[src/rtl/ram_burst_reader.sv]
// Burst read sequencer for an asynchronous-read register-file RAM.
// Streams burst_len consecutive words from base_addr onto a valid/ready output with backpressure.
module ram_burst_reader #(
  parameter int unsigned data_width = 16,
  parameter int unsigned addr_width = 4
) (
  input  logic                  clk,
  input  logic                  rst_n,
  input  logic                  start,
  input  logic                  abort,
  input  logic [addr_width-1:0] base_addr,
  input  logic [addr_width:0]   burst_len,
  output logic                  busy,
  output logic                  done,
  output logic [addr_width-1:0] ram_rd_addr,
  input  logic [data_width-1:0] ram_rd_data,
  output logic                  out_valid,
  input  logic                  out_ready,
  output logic [data_width-1:0] out_data,
  output logic                  out_last
);

  typedef enum logic [1:0] {StIdle, StRead, StDrain} state_e;

  state_e              state_q;
  logic [addr_width:0] remaining_q;
  logic                loadable;
  logic                last_word;

  // Output register can take a new word when empty or being drained this cycle.
  assign loadable  = !out_valid || out_ready;
  assign last_word = (remaining_q == (addr_width + 1)'(1));

  // ram_rd_addr doubles as the read pointer; it wraps naturally at the top address.
  always_ff @(posedge clk) begin
    if (!rst_n) begin
      state_q     <= StIdle;
      remaining_q <= '0;
      busy        <= 1'b0;
      done        <= 1'b0;
      ram_rd_addr <= '0;
      out_valid   <= 1'b0;
      out_data    <= '0;
      out_last    <= 1'b0;
    end else begin
      done <= 1'b0;
      if (abort) begin
        state_q   <= StIdle;
        busy      <= 1'b0;
        out_valid <= 1'b0;
      end else begin
        unique case (state_q)
          StIdle: begin
            if (start) begin
              if (burst_len != '0) begin
                state_q     <= StRead;
                busy        <= 1'b1;
                ram_rd_addr <= base_addr;
                remaining_q <= burst_len;
              end else begin
                done <= 1'b1;
              end
            end
          end
          StRead: begin
            if (loadable) begin
              out_data    <= ram_rd_data;
              out_valid   <= 1'b1;
              out_last    <= last_word;
              ram_rd_addr <= ram_rd_addr + addr_width'(1);
              remaining_q <= remaining_q - (addr_width + 1)'(1);
              if (last_word) state_q <= StDrain;
            end
          end
          StDrain: begin
            if (out_ready) begin
              out_valid <= 1'b0;
              busy      <= 1'b0;
              done      <= 1'b1;
              state_q   <= StIdle;
            end
          end
          default: state_q <= StIdle;
        endcase
      end
    end
  end

endmodule

[config.mk]
export PLATFORM = asap7
export DESIGN_NAME = ram_burst_reader
export DESIGN_NICKNAME = d
export VERILOG_FILES = /design/src/rtl/ram_burst_reader.sv
export SDC_FILE = /design/constraint.sdc
export NUM_CORES = 1
export LEC_CHECK = 0
export BUFFER_PORTS_ARGS = -buffer_cell BUFx2_ASAP7_75t_R
export CORE_UTILIZATION = 55
export CORNER = TC
export DETAILED_ROUTE_END_ITERATION = 10
export PLACE_DENSITY = 0.84
export SLEW_MARGIN = 20
export SYNTH_ARGS = -nofsm -noshare
export SYNTH_HDL_FRONTEND = slang
export SYNTH_SLANG_ARGS = --single-unit
export TNS_END_PERCENT = 30
[constraint.sdc]
# times in ps, capacitances in fF
create_clock -name clk -period 355 [get_ports clk]
set_input_delay 53.25 -clock clk [delete_from_list [all_inputs] [get_ports clk]]
set_output_delay 53.25 -clock clk [all_outputs]
set_load 1 [all_outputs]
[asap7_excerpts/config.mk]
# Excerpt of asap7/config.mk
# A value set with ?= is a default, which the design's own settings replace.
export DONT_USE_CELLS          = *x1p*_ASAP7* *xp*_ASAP7*
export DONT_USE_CELLS          += SDF* ICG*
export IO_PLACER_H             ?= M4
export IO_PLACER_V             ?= M5
export MIN_ROUTING_LAYER       ?= M2
export MIN_CLK_ROUTING_LAYER   ?= M4
export MAX_ROUTING_LAYER       ?= M7
[asap7_excerpts/tech.lef]
# Excerpt of asap7/lef/asap7_tech_1x_201209.lef
LAYER M1
  TYPE ROUTING ;
  DIRECTION VERTICAL ;
  PITCH 0.036 ;
  WIDTH 0.018 ;
END M1
LAYER M2
  TYPE ROUTING ;
  DIRECTION HORIZONTAL ;
  WIDTH 0.018 ;
  PITCH 0.045 0.036 ;
END M2
LAYER M3
  TYPE ROUTING ;
  DIRECTION VERTICAL ;
  PITCH 0.036 ;
  WIDTH 0.018 ;
END M3
LAYER M4
  TYPE ROUTING ;
  DIRECTION HORIZONTAL ;
  PITCH 0.048 ;
  WIDTH 0.024 ;
END M4
LAYER M5
  TYPE ROUTING ;
  DIRECTION VERTICAL ;
  PITCH 0.048 ;
  WIDTH 0.024 ;
END M5
LAYER M6
  TYPE ROUTING ;
  DIRECTION HORIZONTAL ;
  PITCH 0.064 ;
  WIDTH 0.032 ;
END M6
LAYER M7
  TYPE ROUTING ;
  DIRECTION VERTICAL ;
  PITCH 0.064 ;
  WIDTH 0.032 ;
  TYPE ROUTING ;
  DIRECTION VERTICAL ;
END M7
# Excerpt of asap7/lef/asap7sc7p5t_28_R_1x_220121a.lef
SITE asap7sc7p5t
  CLASS CORE ;
  SIZE 0.054 BY 0.270 ;
END asap7sc7p5t
[asap7_excerpts/setRC.tcl]
# Excerpt of asap7/setRC.tcl
# Resistance in kohm and capacitance in fF, per um of wire. Final timing uses extracted values instead.
set_layer_rc -layer M2 -resistance 4.62311E-02 -capacitance 1.84542E-01
set_layer_rc -layer M3 -resistance 3.63251E-02 -capacitance 1.53955E-01
set_layer_rc -layer M4 -resistance 2.03083E-02 -capacitance 1.89434E-01
set_layer_rc -layer M5 -resistance 1.93005E-02 -capacitance 1.71593E-01
set_layer_rc -layer M6 -resistance 1.18619E-02 -capacitance 1.76146E-01
set_layer_rc -layer M7 -resistance 1.25311E-02 -capacitance 1.47030E-01
set_wire_rc -signal -resistance 3.23151E-02 -capacitance 1.73323E-01
set_wire_rc -clock -resistance 5.13971E-02 -capacitance 1.44549E-01
[asap7_excerpts/cells.lib]
/* An excerpt, not the whole library; the values are those that the flow read. Cells: for some kinds
   of gate, the type with the most instances after synthesis of run 1. It also covers part of the
   worst setup path after layout of run 1. Delay tables are given for some arcs of that path, cut to
   the rows and columns near its slews and loads. Of an arc's conditions, only those that set its
   delay on the path are kept. The other tables are samples, cut to their first index points. All
   files have the units and conditions of the first. Other cells, attributes and tables are omitted.
   */
/* asap7/lib/NLDM/asap7sc7p5t_INVBUF_RVT_TT_nldm_220122.lib.gz */
library (asap7sc7p5t_INVBUF_RVT_TT_nldm_211120) {
  delay_model : table_lookup;
  capacitive_load_unit (1,ff);
  leakage_power_unit : "1pW";
  time_unit : "1ps";
  voltage_unit : "1V";
  nom_temperature : 25;
  nom_voltage : 0.7;
  operating_conditions (PVT_0P7V_25C) {
    process : 1;
    temperature : 25;
    voltage : 0.7;
  }
  lu_table_template (delay_template_7x7_x1) {
    variable_1 : input_net_transition;
    variable_2 : total_output_net_capacitance;
  }
  cell (BUFx3_ASAP7_75t_R) {
    area : 0.08748;
    pin (Y) {
      direction : output;
      function : "A";
      timing () {
        related_pin : "A";
        timing_sense : positive_unate;
        timing_type : combinational;
        cell_fall (delay_template_7x7_x1) {
          index_1 ("10, 20, 40");
          index_2 ("11.52, 23.04, 46.08");
          values ( \
            "30.9962, 43.6936, 68.7655", \
            "34.4761, 47.1618, 72.2073", \
            "41.1153, 53.6814, 78.6843" \
          );
        }
      }
    }
    pin (A) {
      direction : input;
      capacitance : 0.62959;
      rise_capacitance : 0.62959;
      fall_capacitance : 0.629566;
    }
  }
  cell (INVx1_ASAP7_75t_R) {
    area : 0.04374;
    leakage_power () {
      value : 51.1588;
    }
    pin (Y) {
      direction : output;
      function : "!A";
    }
    pin (A) {
      direction : input;
      capacitance : 0.619928;
      rise_capacitance : 0.619928;
      fall_capacitance : 0.619647;
    }
  }
}
/* asap7/lib/NLDM/asap7sc7p5t_OA_RVT_TT_nldm_211120.lib.gz */
library (asap7sc7p5t_OA_RVT_TT_nldm_211120) {
  lu_table_template (delay_template_7x7_x1) {
    variable_1 : input_net_transition;
    variable_2 : total_output_net_capacitance;
  }
  power_lut_template (power_template_7x7_x1) {
    variable_1 : input_transition_time;
    variable_2 : total_output_net_capacitance;
  }
  cell (OA211x2_ASAP7_75t_R) {
    area : 0.11664;
    leakage_power () {
      value : 158.446;
    }
    pin (Y) {
      direction : output;
      function : "(A1 * B * C) + (A2 * B * C)";
      timing () {
        related_pin : "B";
        timing_sense : positive_unate;
        timing_type : combinational;
        when : "(A1 * !A2 * C)";
        cell_rise (delay_template_7x7_x1) {
          index_1 ("20, 40");
          index_2 ("1.44, 2.88");
          values ( \
            "30.5514, 34.6914", \
            "35.2752, 39.3389" \
          );
        }
      }
      internal_power () {
        related_pin : "C";
        when : "(!A1 * A2 * B)";
        rise_power (power_template_7x7_x1) {
          index_1 ("5, 10");
          index_2 ("1.44, 2.88");
          values ( \
            "0.182451, 0.188444", \
            "0.18054, 0.186668" \
          );
        }
      }
    }
    pin (A1) {
      direction : input;
      capacitance : 0.488092;
      rise_capacitance : 0.483123;
      fall_capacitance : 0.488092;
    }
    pin (A2) {
      direction : input;
      capacitance : 0.516908;
      rise_capacitance : 0.516651;
      fall_capacitance : 0.516908;
    }
    pin (B) {
      direction : input;
      capacitance : 0.393812;
      rise_capacitance : 0.393812;
      fall_capacitance : 0.387549;
    }
    pin (C) {
      direction : input;
      capacitance : 0.404454;
      rise_capacitance : 0.404454;
      fall_capacitance : 0.395856;
    }
  }
}
/* asap7/lib/NLDM/asap7sc7p5t_SEQ_RVT_TT_nldm_220123.lib */
library (asap7sc7p5t_SEQ_RVT_TT_nldm_220123) {
  lu_table_template (delay_template_7x7) {
    variable_1 : input_net_transition;
    variable_2 : total_output_net_capacitance;
  }
  power_lut_template (passive_power_template_7x1) {
    variable_1 : input_transition_time;
  }
  cell (DFFHQNx1_ASAP7_75t_R) {
    area : 0.2916;
    leakage_power () {
      value : 229.737;
    }
    pin (QN) {
      direction : output;
      function : "IQN";
      timing () {
        related_pin : "CLK";
        timing_sense : non_unate;
        timing_type : rising_edge;
        cell_rise (delay_template_7x7) {
          index_1 ("20, 40");
          index_2 ("1.44, 2.88, 5.76");
          values ( \
            "56.7494, 64.6866, 77.9935", \
            "62.1524, 70.0953, 83.3979" \
          );
        }
      }
    }
    pin (CLK) {
      direction : input;
      capacitance : 0.474736;
      rise_capacitance : 0.474467;
      fall_capacitance : 0.474736;
      internal_power () {
        when : "(!D * !QN)";
        fall_power (passive_power_template_7x1) {
          index_1 ("5, 10");
          values ( \
            "0.573837, 0.570405" \
          );
        }
      }
    }
    pin (D) {
      direction : input;
      capacitance : 0.558822;
      rise_capacitance : 0.558822;
      fall_capacitance : 0.555706;
    }
    ff (IQN,IQNN) {
      clocked_on : "CLK";
      next_state : "!D";
    }
  }
}
/* asap7/lib/NLDM/asap7sc7p5t_SIMPLE_RVT_TT_nldm_211120.lib.gz */
library (asap7sc7p5t_SIMPLE_RVT_TT_nldm_211120) {
  lu_table_template (delay_template_7x7_x1) {
    variable_1 : input_net_transition;
    variable_2 : total_output_net_capacitance;
  }
  cell (NAND2x1_ASAP7_75t_R) {
    area : 0.08748;
    pin (Y) {
      direction : output;
      function : "(!A) + (!B)";
      timing () {
        related_pin : "B";
        timing_sense : negative_unate;
        timing_type : combinational;
        cell_rise (delay_template_7x7_x1) {
          index_1 ("40, 80, 160, 320");
          index_2 ("0.72, 1.44, 2.88");
          values ( \
            "17.7759, 22.5123, 29.8862", \
            "24.1527, 30.6965, 40.686", \
            "33.4962, 42.2914, 56.0224", \
            "47.5216, 58.9688, 78.0247" \
          );
        }
      }
    }
    pin (A) {
      direction : input;
      capacitance : 0.990183;
      rise_capacitance : 0.990183;
      fall_capacitance : 0.953971;
    }
    pin (B) {
      direction : input;
      capacitance : 0.990331;
      rise_capacitance : 0.988843;
      fall_capacitance : 0.990331;
    }
  }
  cell (NOR2x1_ASAP7_75t_R) {
    area : 0.08748;
    pin (Y) {
      direction : output;
      function : "(!A * !B)";
      timing () {
        related_pin : "A";
        timing_sense : negative_unate;
        timing_type : combinational;
        cell_fall (delay_template_7x7_x1) {
          index_1 ("40, 80, 160");
          index_2 ("0.72, 1.44, 2.88");
          values ( \
            "18.1092, 21.9899, 28.065", \
            "24.4864, 29.4085, 37.7984", \
            "33.0952, 39.8485, 51.2644" \
          );
        }
      }
    }
    pin (A) {
      direction : input;
      capacitance : 1.00136;
      rise_capacitance : 0.963743;
      fall_capacitance : 1.00136;
    }
    pin (B) {
      direction : input;
      capacitance : 1.01718;
      rise_capacitance : 1.01718;
      fall_capacitance : 1.01471;
    }
  }
  cell (OR4x1_ASAP7_75t_R) {
    area : 0.10206;
    pin (Y) {
      direction : output;
      function : "(A) + (B) + (C) + (D)";
      timing () {
        related_pin : "D";
        timing_sense : positive_unate;
        timing_type : combinational;
        cell_fall (delay_template_7x7_x1) {
          index_1 ("10, 20");
          index_2 ("0.72, 1.44, 2.88");
          values ( \
            "37.6846, 41.7428, 48.3407", \
            "39.549, 43.6281, 50.2253" \
          );
        }
      }
    }
    pin (A) {
      direction : input;
      capacitance : 0.596175;
      rise_capacitance : 0.596175;
      fall_capacitance : 0.592498;
    }
    pin (B) {
      direction : input;
      capacitance : 0.551855;
      rise_capacitance : 0.541074;
      fall_capacitance : 0.551855;
    }
    pin (C) {
      direction : input;
      capacitance : 0.547777;
      rise_capacitance : 0.537029;
      fall_capacitance : 0.547777;
    }
    pin (D) {
      direction : input;
      capacitance : 0.567232;
      rise_capacitance : 0.554792;
      fall_capacitance : 0.567232;
    }
  }
}
# Use of the excerpt's cells after synthesis of run 1
# synth_cell_usage
cell	count	total_area_um2
INVx1	32	1.400
DFFHQNx1	31	9.040
OA211x2	19	2.216
NAND2x1	19	1.662
OR4x1	9	0.919
NOR2x1	4	0.350
BUFx3	2	0.175
other types (19)	67	7.523
all cells	183	23.284

# Slew, load and delay along the final worst setup path of run 1
# Extracted parasitics: loads include the wires, and delays are computed at the effective capacitance, not at the whole load.
# layout_path_start
path_kind	register to register
launch_clock_arrival_ps	50.4
# layout_arcs
cell	pins	edge_in_out	input_wire_delay_ps	input_slew_ps	load_cap_fF	cell_delay_ps
DFFHQNx1	CLK to QN	rise to rise	0.0	29.2	3.80	71.2
NOR2x1	A to Y	rise to fall	0.5	46.0	0.78	19.4
OR4x1	D to Y	fall to fall	0.1	18.7	0.82	39.8
BUFx3	A to Y	fall to fall	0.1	14.6	28.70	46.0
NAND2x1	B to Y	fall to rise	9.8	82.1	0.62	23.5
OA211x2	B to Y	rise to rise	0.1	24.8	0.68	29.5
# layout_path_end
arrival_ps	290.4
t_required_ps	394.8
slack_ps	104.4

==> flow_metrics.tcl, run 1 <==
set metrics [dict create \
    r2r_cells 5 \
    hold_end "state_q[0]" \
    start_util_pct 57.9 \
    cts_made_buffers 5 \
    clock-sinks 31 \
    cts_tree "done" \
    p_per_area_nw_per_um2 7770 \
    synth_fp_nets 213 \
    post_cts_resized 0 \
    final_util_pct 70.6 \
    gp_congestion 0.514 \
    cts-root-buf "BUFx2" \
    vias 1770 \
    yosys_warnings 1 \
    cts.path.max_buffers 2 \
    core_sq_um 40.2 \
    ys_types 26 \
    path_clk_slew_ps 29 \
    finalCritPeriodShare_pct 70.6 \
    final_max_slew_viol_count 0 \
    crit_arrival_ps 290 \
    rsz0062_at_grt "false" \
    stdcell_area_sq_um 28.4 \
    crit_path_start_kind "flop" \
    die_w_um 8.51 \
    wire_per_inst_um 1.57 \
    path_cells "NOR2x1, OR4x1, BUFx3, NAND2x1, OA211x2" \
    drt_iter0_drc 22 \
    ys_ff_latch 31 \
    grt_max_degree 35 \
    fmax_mhz 3990 \
    ctsHoldBuffers 0 \
    final_cell_mix "BUFx2 (58), INVx1 (32), DFFHQNx1 (31)" \
    total_power_uw 221 \
    wl_m4_um 50 \
    placed_area_sq_um 27.7 \
    hold_viol 0 \
    hold_path_class "input pin to flop" \
    finClkSkew_ps 4.21 \
    synth_comb_area_leader "simple AND/OR/NAND/NOR gates" \
    drive_gt1_share_pct 40.3 \
    cp_data_required_time_ps 395 \
    post_synth_xor_area_fraction_pct 0 \
    whs_ps 13.2 \
    dp_hpwl_um 330 \
    peakVddDrop_mv 2.90 \
    holdPathStages 2 \
    status "finished, final reports clean" \
    setup_tns_ps 0 \
    postCtsSetupBuffers 0 \
    async_flop_share_pct 0 \
    clock_latency_ps 51 \
    timing.slew.headroom_pct 68.6 \
    crit_slowest_cell "DFFHQNx1" \
    end_kind "flop" \
    netlist_area_sq_um 23.3 \
    area_growth_pct 22.0 \
    dieHeight_um 8.51 \
    synthCells 183 \
    ys.flop_type "DFFHQNx1" \
    rows 23 \
    layout_min_cycle_time_ps 251 \
    drc 0 \
    grt_pass1_vias 1728 \
    synth-simple-area-share_pct 26.0 \
    p_leak_uw 0.0247 \
    path_max_fanout 34 \
    wl_m2_um 160 \
    rrSetupSlack_ps 104 \
    synth_compound_area_share_pct 23.9 \
    grt_usage_pct 7.90 \
    ant_nets 0 \
    reg2reg_to "out_last" \
    routed_wirelength_um 444 \
    io_buffer_count 53 \
    ios 54 \
    fp.dieArea_sq_um 72.4 \
    globalRouteOverflowTotal 0 \
    criticalPathCategory "flop to flop" \
    worst_slew_pin_slew_ps 100 \
    seq_area_frac_synth_pct 38.8 \
    final_common_cell "BUFx2" \
    r2r_start "out_valid" \
    via_per_inst 6.28 \
    synth_fa_ha_area_share_pct 0 \
    wl_m3_um 194 \
    setup_violations 0 \
    critPathMaxStageDelay_ps 71 \
    htree_levels 2 \
    cap_violations 0 \
    synth.avg_cell_area_sq_um 0.127 \
    grt_pass1_wl_um 717 \
    fin_nets 265 \
    diodes 0 \
    hp-start "abort" \
    first_pass_iters 3 \
]
==> layout make-up <==
type / instances / area (sq um)
Clock inverter: 1 / 0.0729
Tap cell: 46 / 1.34
Multi-Input combinational cell: 107 / 11.6
Inverter: 34 / 1.55
Fill cell: 239 / 11.8
Timing Repair Buffer: 56 / 4.13
Clock buffer: 7 / 0.685
Sequential cell: 31 / 9.04
==> synthesized netlist by cell type, types with 3 or more instances <==
| cell type | number | area [sq um] |
|---|---|---|
| AO32x1 | 6 | 0.700 |
| OR4x1 | 9 | 0.919 |
| AND2x2 | 7 | 0.612 |
| AND3x1 | 8 | 0.700 |
| AND4x1 | 8 | 0.816 |
| INVx1 | 32 | 1.40 |
| NOR2x1 | 4 | 0.350 |
| AOI221x1 | 3 | 0.612 |
| AOI21x1 | 4 | 0.467 |
| AOI211x1 | 3 | 0.525 |
| AO21x1 | 8 | 0.700 |
| BUFx2 | 5 | 0.365 |
| NAND2x1 | 19 | 1.66 |
| BUFx6f | 3 | 0.437 |
| DFFHQNx1 | 31 | 9.04 |
| OA211x2 | 19 | 2.22 |
==> metrics by stage <==
stage	instances	worst slack, ps
after floorplan	183	124
after global placement	274	110
after detailed placement	274	106
after CTS	282	108
after global routing	282	97.6
final	282	104
==> worst max path at each step <==
stage                 start              to  cells after the start
2_1_floorplan    state_q[1]    out_data[10]                      7
3_3_place_gp   burst_len[0]  remaining_q[2]                      5
3_5_place_dp      out_ready        out_last                      6
4_1_cts           out_valid        out_last                      5
5_1_grt           out_valid        out_last                      5
6_report          out_valid        out_last                      5
==> state kept, by name (all words and copies together) (netlist names) <==
signal	cells
out_data	16
remaining_q	5
ram_rd_addr	4
state_q	2
busy	1
done	1
out_last	1
out_valid	1
==> power by group <==
group,switching (uW),total (uW),internal [uW]
sequential,4.27,114,109
clock,36.9,69.2,32.3
combinational,18.5,37.9,19.4
==> critical path: cells and delay by family, from the launching register on <==
family / cells / cell delay [ps]
AOI/OAI and AO/OA: 1 / 29
buffers and inverters: 1 / 46
DFF: 1 / 71
and+or+nand+nor: 3 / 83
==> cell families (layout without fill, tap and decap cells) <==
group | count (synthesis) | in the layout
AND/OR/NAND/NOR | 61 | 61
AO/OA/AOI/OAI | 46 | 46
buffers and inverters | 45 | 98
flip-flops | 31 | 31
==> metal layers <==
layer | part of all wire (%) | global-route usage [%] | up-vias
M1 | - | - | 743
M2 | 36 | 16.3 | 880
M3 | 44 | 14.5 | 110
M4 | 11 | 4.17 | 37
M5 | 8.6 | 4.13 | 0
M6 | 0 | 0 | 0
M7 | 0 | 0 | -
No activity file was read; power rests on OpenSTA's default activity.
==> inputs of run 2 (changes only) <==
--- a/config.mk
+++ b/config.mk
@@ -6,10 +6,10 @@
 export NUM_CORES = 1
 export LEC_CHECK = 0
 export BUFFER_PORTS_ARGS = -buffer_cell BUFx2_ASAP7_75t_R
-export CORE_UTILIZATION = 55
+export CORE_UTILIZATION = 47
 export CORNER = TC
 export DETAILED_ROUTE_END_ITERATION = 10
-export PLACE_DENSITY = 0.84
+export PLACE_DENSITY = 0.77
 export SLEW_MARGIN = 20
 export SYNTH_ARGS = -nofsm -noshare
 export SYNTH_HDL_FRONTEND = slang
==> constraint.sdc (replaced) <==
# times in ps, capacitances in fF
create_clock -name clk -period 224 [get_ports clk]
set_input_delay 33.6 -clock clk [delete_from_list [all_inputs] [get_ports clk]]
set_output_delay 33.6 -clock clk [all_outputs]
set_load 1 [all_outputs]
==> flow_metrics.tcl, run 2 (synthesis gave the netlist of run 1 again) <==
set metrics [dict create \
    first_pass_iters 2 \
    r2r_start "state_q[1]" \
    grt_usage_pct 7.36 \
    hold_viol 0 \
    p_leak_uw 0.0294 \
    grt_pass1_wl_um 752 \
    instances_no_fill 306 \
    die_w_um 9.04 \
    wire_per_inst_um 1.61 \
    reg_top3 "out_data x16, remaining_q x5, ram_rd_addr x4" \
    core_sq_um 47.0 \
    finalCritPeriodShare_pct 98.7 \
    crit_path_start_kind "flop" \
    ant_nets 0 \
    crit_slowest_cell "DFFHQNx1" \
    setup_slack_ps 2.97 \
    dp_slack_ps 0.865 \
    io_buffer_count 53 \
    worst_slew_pin_slew_ps 70.4 \
    cts.path.max_buffers 2 \
    top_register "out_data" \
    final_max_slew_viol_count 0 \
    final_util_pct 65.5 \
    p_per_area_nw_per_um2 11400 \
    setup_tns_ps 0 \
    rsz0062_at_grt "true" \
    timing.slew.headroom_pct 78.0 \
    grt_max_degree 23 \
    gp_congestion 0.507 \
    via_per_inst 6.24 \
    wl_m3_um 231 \
    grt_pass1_vias 1840 \
    cp_num_buf_inv 2 \
    placed_area_sq_um 28.9 \
    cp_data_required_time_ps 262 \
    crit_arrival_ps 259 \
    hold_path_class "input pin to flop" \
    wl_m4_um 56 \
    fp.dieArea_sq_um 81.7 \
    dpl.cell_count 289 \
    path_delay_family "flip-flops" \
    cts_made_buffers 5 \
    cap_violations 0 \
    ios 54 \
    drc 0 \
    path_clk_slew_ps 29 \
    drt_iter0_drc 43 \
    peakVddDrop_mv 2.96 \
    start_util_pct 49.5 \
    fin_nets 286 \
    drive_gt1_share_pct 45.7 \
    setup_violations 0 \
    hp-start "abort" \
    finClkSkew_ps 3.76 \
    rows 25 \
    path_max_fanout 11 \
    vias 1908 \
    layout_min_cycle_time_ps 221 \
    dieHeight_um 9.04 \
    criticalPathCategory "flop to flop" \
    fmax_mhz 4520 \
    cts_tree "done" \
    globalRouteOverflowTotal 0 \
    htree_levels 2 \
    dp_hpwl_um 357 \
    wl_m2_um 175 \
    routed_wirelength_um 493 \
    path_cells "INVx5, OR4x2, BUFx6f, NAND2x1, OA211x2" \
    end_kind "flop" \
    startpoint "state_q[1]" \
    area_growth_pct 32.3 \
    cts-root-buf "BUFx2" \
    critPathMaxStageDelay_ps 73 \
    largest_register_ffs 16 \
    stdcell_area_sq_um 30.8 \
    clock_latency_ps 49 \
    final_common_cell "BUFx2" \
    final_cell_mix "BUFx2 (60), INVx1 (32), DFFHQNx1 (31)" \
    status "finished, final reports clean" \
    clock-sinks 31 \
    diodes 0 \
]
## run 2: cell count changes in the layout (fill, tap and decap cells not counted), moves of 2 or more
cell	before	now
NAND2x1	19	17
BUFx2	58	60
BUFx3	3	15
BUFx6f	0	6
NAND2x2	0	2
## run 2: worst min-delay path, cell delays in order
cell and delay, ps:
BUFx2 13, BUFx2 19, AOI211x1 10
## run 2: worst paths after layout
path                            depth (start not counted)  slack, ps        endpoint
worst max-delay path                                    5          3     out_data[6]
worst min-delay path                                    3         11      state_q[0]
worst max register to register                          5          3     out_data[6]
worst min register to register                          2         73  remaining_q[4]
## run 2: cell type report
type / instances / area, sq um
clock buffer: 7 / 0.685
fill: 270 / 16.2
inverter: 34 / 1.57
multi-input combinational: 108 / 11.9
sequential: 31 / 9.04
tap: 50 / 1.46
timing repair buffer: 76 / 6.20
## run 2: routing by layer
metal	up-vias	global-route usage [%]	share of wire, %
M1	786	-	-
M2	961	14.9	35
M3	125	14.4	47
M4	36	3.75	11
M5	0	3.11	6.1
M6	0	0	0
M7	-	0	0
## run 2: report_power, final
group          switching [uW]  internal (uW)
Clock                    54.0           49.5
Sequential               6.31            174
Combinational            32.2           36.1
Total                    92.5            259
## run 2: through the flow
step	total power, uW	hold slack [ps]
floorplan	230	30.1
global placement	251	51.8
detailed placement	251	52.1
CTS	350	9.82
global route	362	6.69
finish	352	11.4
## run 2: repair_timing
action,4_1_cts,5_1_grt
hold buffers,1,0
setup buffers,0,6
endpoints found under the setup margin,9,24
gates resized for setup,1,6
pin swaps,1,3
cloned,0,3
hold endpoints to repair,1,0
==> inputs of run 3 (changes only) <==
--- a/config.mk
+++ b/config.mk
@@ -6,10 +6,11 @@
 export NUM_CORES = 1
 export LEC_CHECK = 0
 export BUFFER_PORTS_ARGS = -buffer_cell BUFx2_ASAP7_75t_R
-export CORE_UTILIZATION = 47
+export CORE_UTILIZATION = 49
 export CORNER = TC
+export CTS_BUF_LIST = BUFx4_ASAP7_75t_R BUFx8_ASAP7_75t_R
 export DETAILED_ROUTE_END_ITERATION = 10
-export PLACE_DENSITY = 0.77
+export PLACE_DENSITY = 0.8
 export SLEW_MARGIN = 20
 export SYNTH_ARGS = -nofsm -noshare
 export SYNTH_HDL_FRONTEND = slang
==> flow_metrics.tcl, run 3 (synthesis gave the netlist of run 1 again) <==
set metrics [dict create \
    status "complete, but fails checks" \
    violations "setup timing" \
    final_common_cell "BUFx2" \
    gp_congestion 0.509 \
    wl_m3_um 220 \
    wl_m2_um 172 \
    hold_path_class "input pin to flop" \
    clock-sinks 31 \
    p_leak_uw 0.0292 \
    dp_slack_ps -4.61 \
    grt_usage_pct 7.66 \
    via_per_inst 6.26 \
    ios 54 \
    fin_nets 284 \
    cts.path.max_buffers 2 \
    htree_levels 2 \
    crit_arrival_ps 274 \
    finClkSkew_ps 2.95 \
    worst_slew_pin_slew_ps 67.5 \
    reg_top3 "out_data x16, remaining_q x5, ram_rd_addr x4" \
    fp.dieArea_sq_um 79.1 \
    routed_wirelength_um 479 \
    top_register "out_data" \
    wl_m4_um 45 \
    cap_violations 0 \
    rows 25 \
    p_per_area_nw_per_um2 11900 \
    die_w_um 8.89 \
    drive_gt1_share_pct 44.7 \
    drc 0 \
    setup_violations 1 \
    timing.slew.headroom_pct 78.9 \
    rsz0062_at_grt "true" \
    hold_viol 0 \
    cts-root-buf "BUFx4" \
    final_cell_mix "BUFx2 (54), INVx1 (32), DFFHQNx1 (31)" \
    area_growth_pct 32.5 \
    criticalPathCategory "flop to flop" \
    wire_per_inst_um 1.57 \
    final_util_pct 66.6 \
    path_max_fanout 11 \
    placed_area_sq_um 29.2 \
    stdcell_area_sq_um 30.9 \
    finalCritPeriodShare_pct 100 \
    ant_nets 0 \
    setup_slack_ps -0.433 \
    cts_made_buffers 5 \
    clock_latency_ps 54 \
    io_buffer_count 53 \
    dp_hpwl_um 358 \
    layout_min_cycle_time_ps 224 \
    dpl.cell_count 290 \
    final_max_slew_viol_count 0 \
    dieHeight_um 8.89 \
    cts_tree "done" \
    drt_iter0_drc 60 \
    grt_pass1_vias 1838 \
    start_util_pct 50.3 \
    first_pass_iters 2 \
    crit_path_start_kind "flop" \
    globalRouteOverflowTotal 0 \
    vias 1909 \
    instances_no_fill 305 \
    largest_register_ffs 16 \
    fmax_mhz 4460 \
    cp_data_required_time_ps 274 \
    diodes 0 \
    peakVddDrop_mv 3.17 \
    grt_max_degree 27 \
    grt_pass1_wl_um 771 \
    total_power_uw 366 \
    end_kind "flop" \
    core_sq_um 46.3 \
    path_clk_slew_ps 21 \
]
[run 3: cell count changes in the layout (fill, tap and decap cells not counted), sizes merged]
| cell | previous run | this run |
|---|---|---|
| OAI21 | 3 | 2 |
| NOR3 | 2 | 3 |
| BUF | 83 | 80 |
| INV | 34 | 36 |
[run 3: repair_timing]
item                                    CTS  global route
endpoints found under the hold margin     1             0
pin swaps                                 0             3
endpoints found under the setup margin    9            21
setup buffers                             0             5
resized for setup                         1             1
hold buffers                              1             0
cloned                                    0             1
[run 3: layer usage]
metal  vias to the layer above  track usage, %  share of wire, %
M4                          42            2.85               9.4
M1                         783               -                 -
M2                         978            15.5                36
M7                           -               0                 0
M6                           0               0                 0
M3                         106            15.1                46
M5                           0            4.10               8.4
[run 3: cell type report]
| class | instances | area, sq um |
|---|---|---|
| Fill cell | 258 | 15.4 |
| Multi-Input combinational cell | 108 | 11.8 |
| Sequential cell | 31 | 9.04 |
| Timing Repair Buffer | 74 | 6.15 |
| Inverter | 34 | 1.56 |
| Tap cell | 50 | 1.46 |
| Clock buffer | 6 | 0.685 |
| Clock inverter | 2 | 0.131 |
[run 3: worst paths after layout]
kind | startpoint | end | slack [ps] | depth (start not counted)
worst max-delay path | state_q[0] | ram_rd_addr[2] | -0.4 | 5
worst min-delay path | abort | state_q[0] | 8 | 3
worst max register to register | state_q[0] | ram_rd_addr[2] | -0.4 | 5
worst min register to register | remaining_q[4] | remaining_q[4] | 76 | 2
[run 3: worst max-delay path: stages, from the launching register on]
cell and delay, ps:
DFFHQNx1 66, INVx2 24, BUFx6f 23, NOR3x2 26
OR4x1 46, AO32x1 32
[run 3: per-stage QoR]
stage | hold WS [ps] | TNS (ps)
CTS | 8.82 | 0
global placement | 52.1 | -41.9
finish | 8.42 | -0.433
detailed placement | 52.2 | -28.6
floorplan | 30.1 | -5.42
global route | 7.98 | -29.9
[run 3: where the power goes]
part,switching [uW],internal (uW)
combinational,31.9,37.3
sequential,6.34,174
clock,58.3,58.1
total,96.5,269
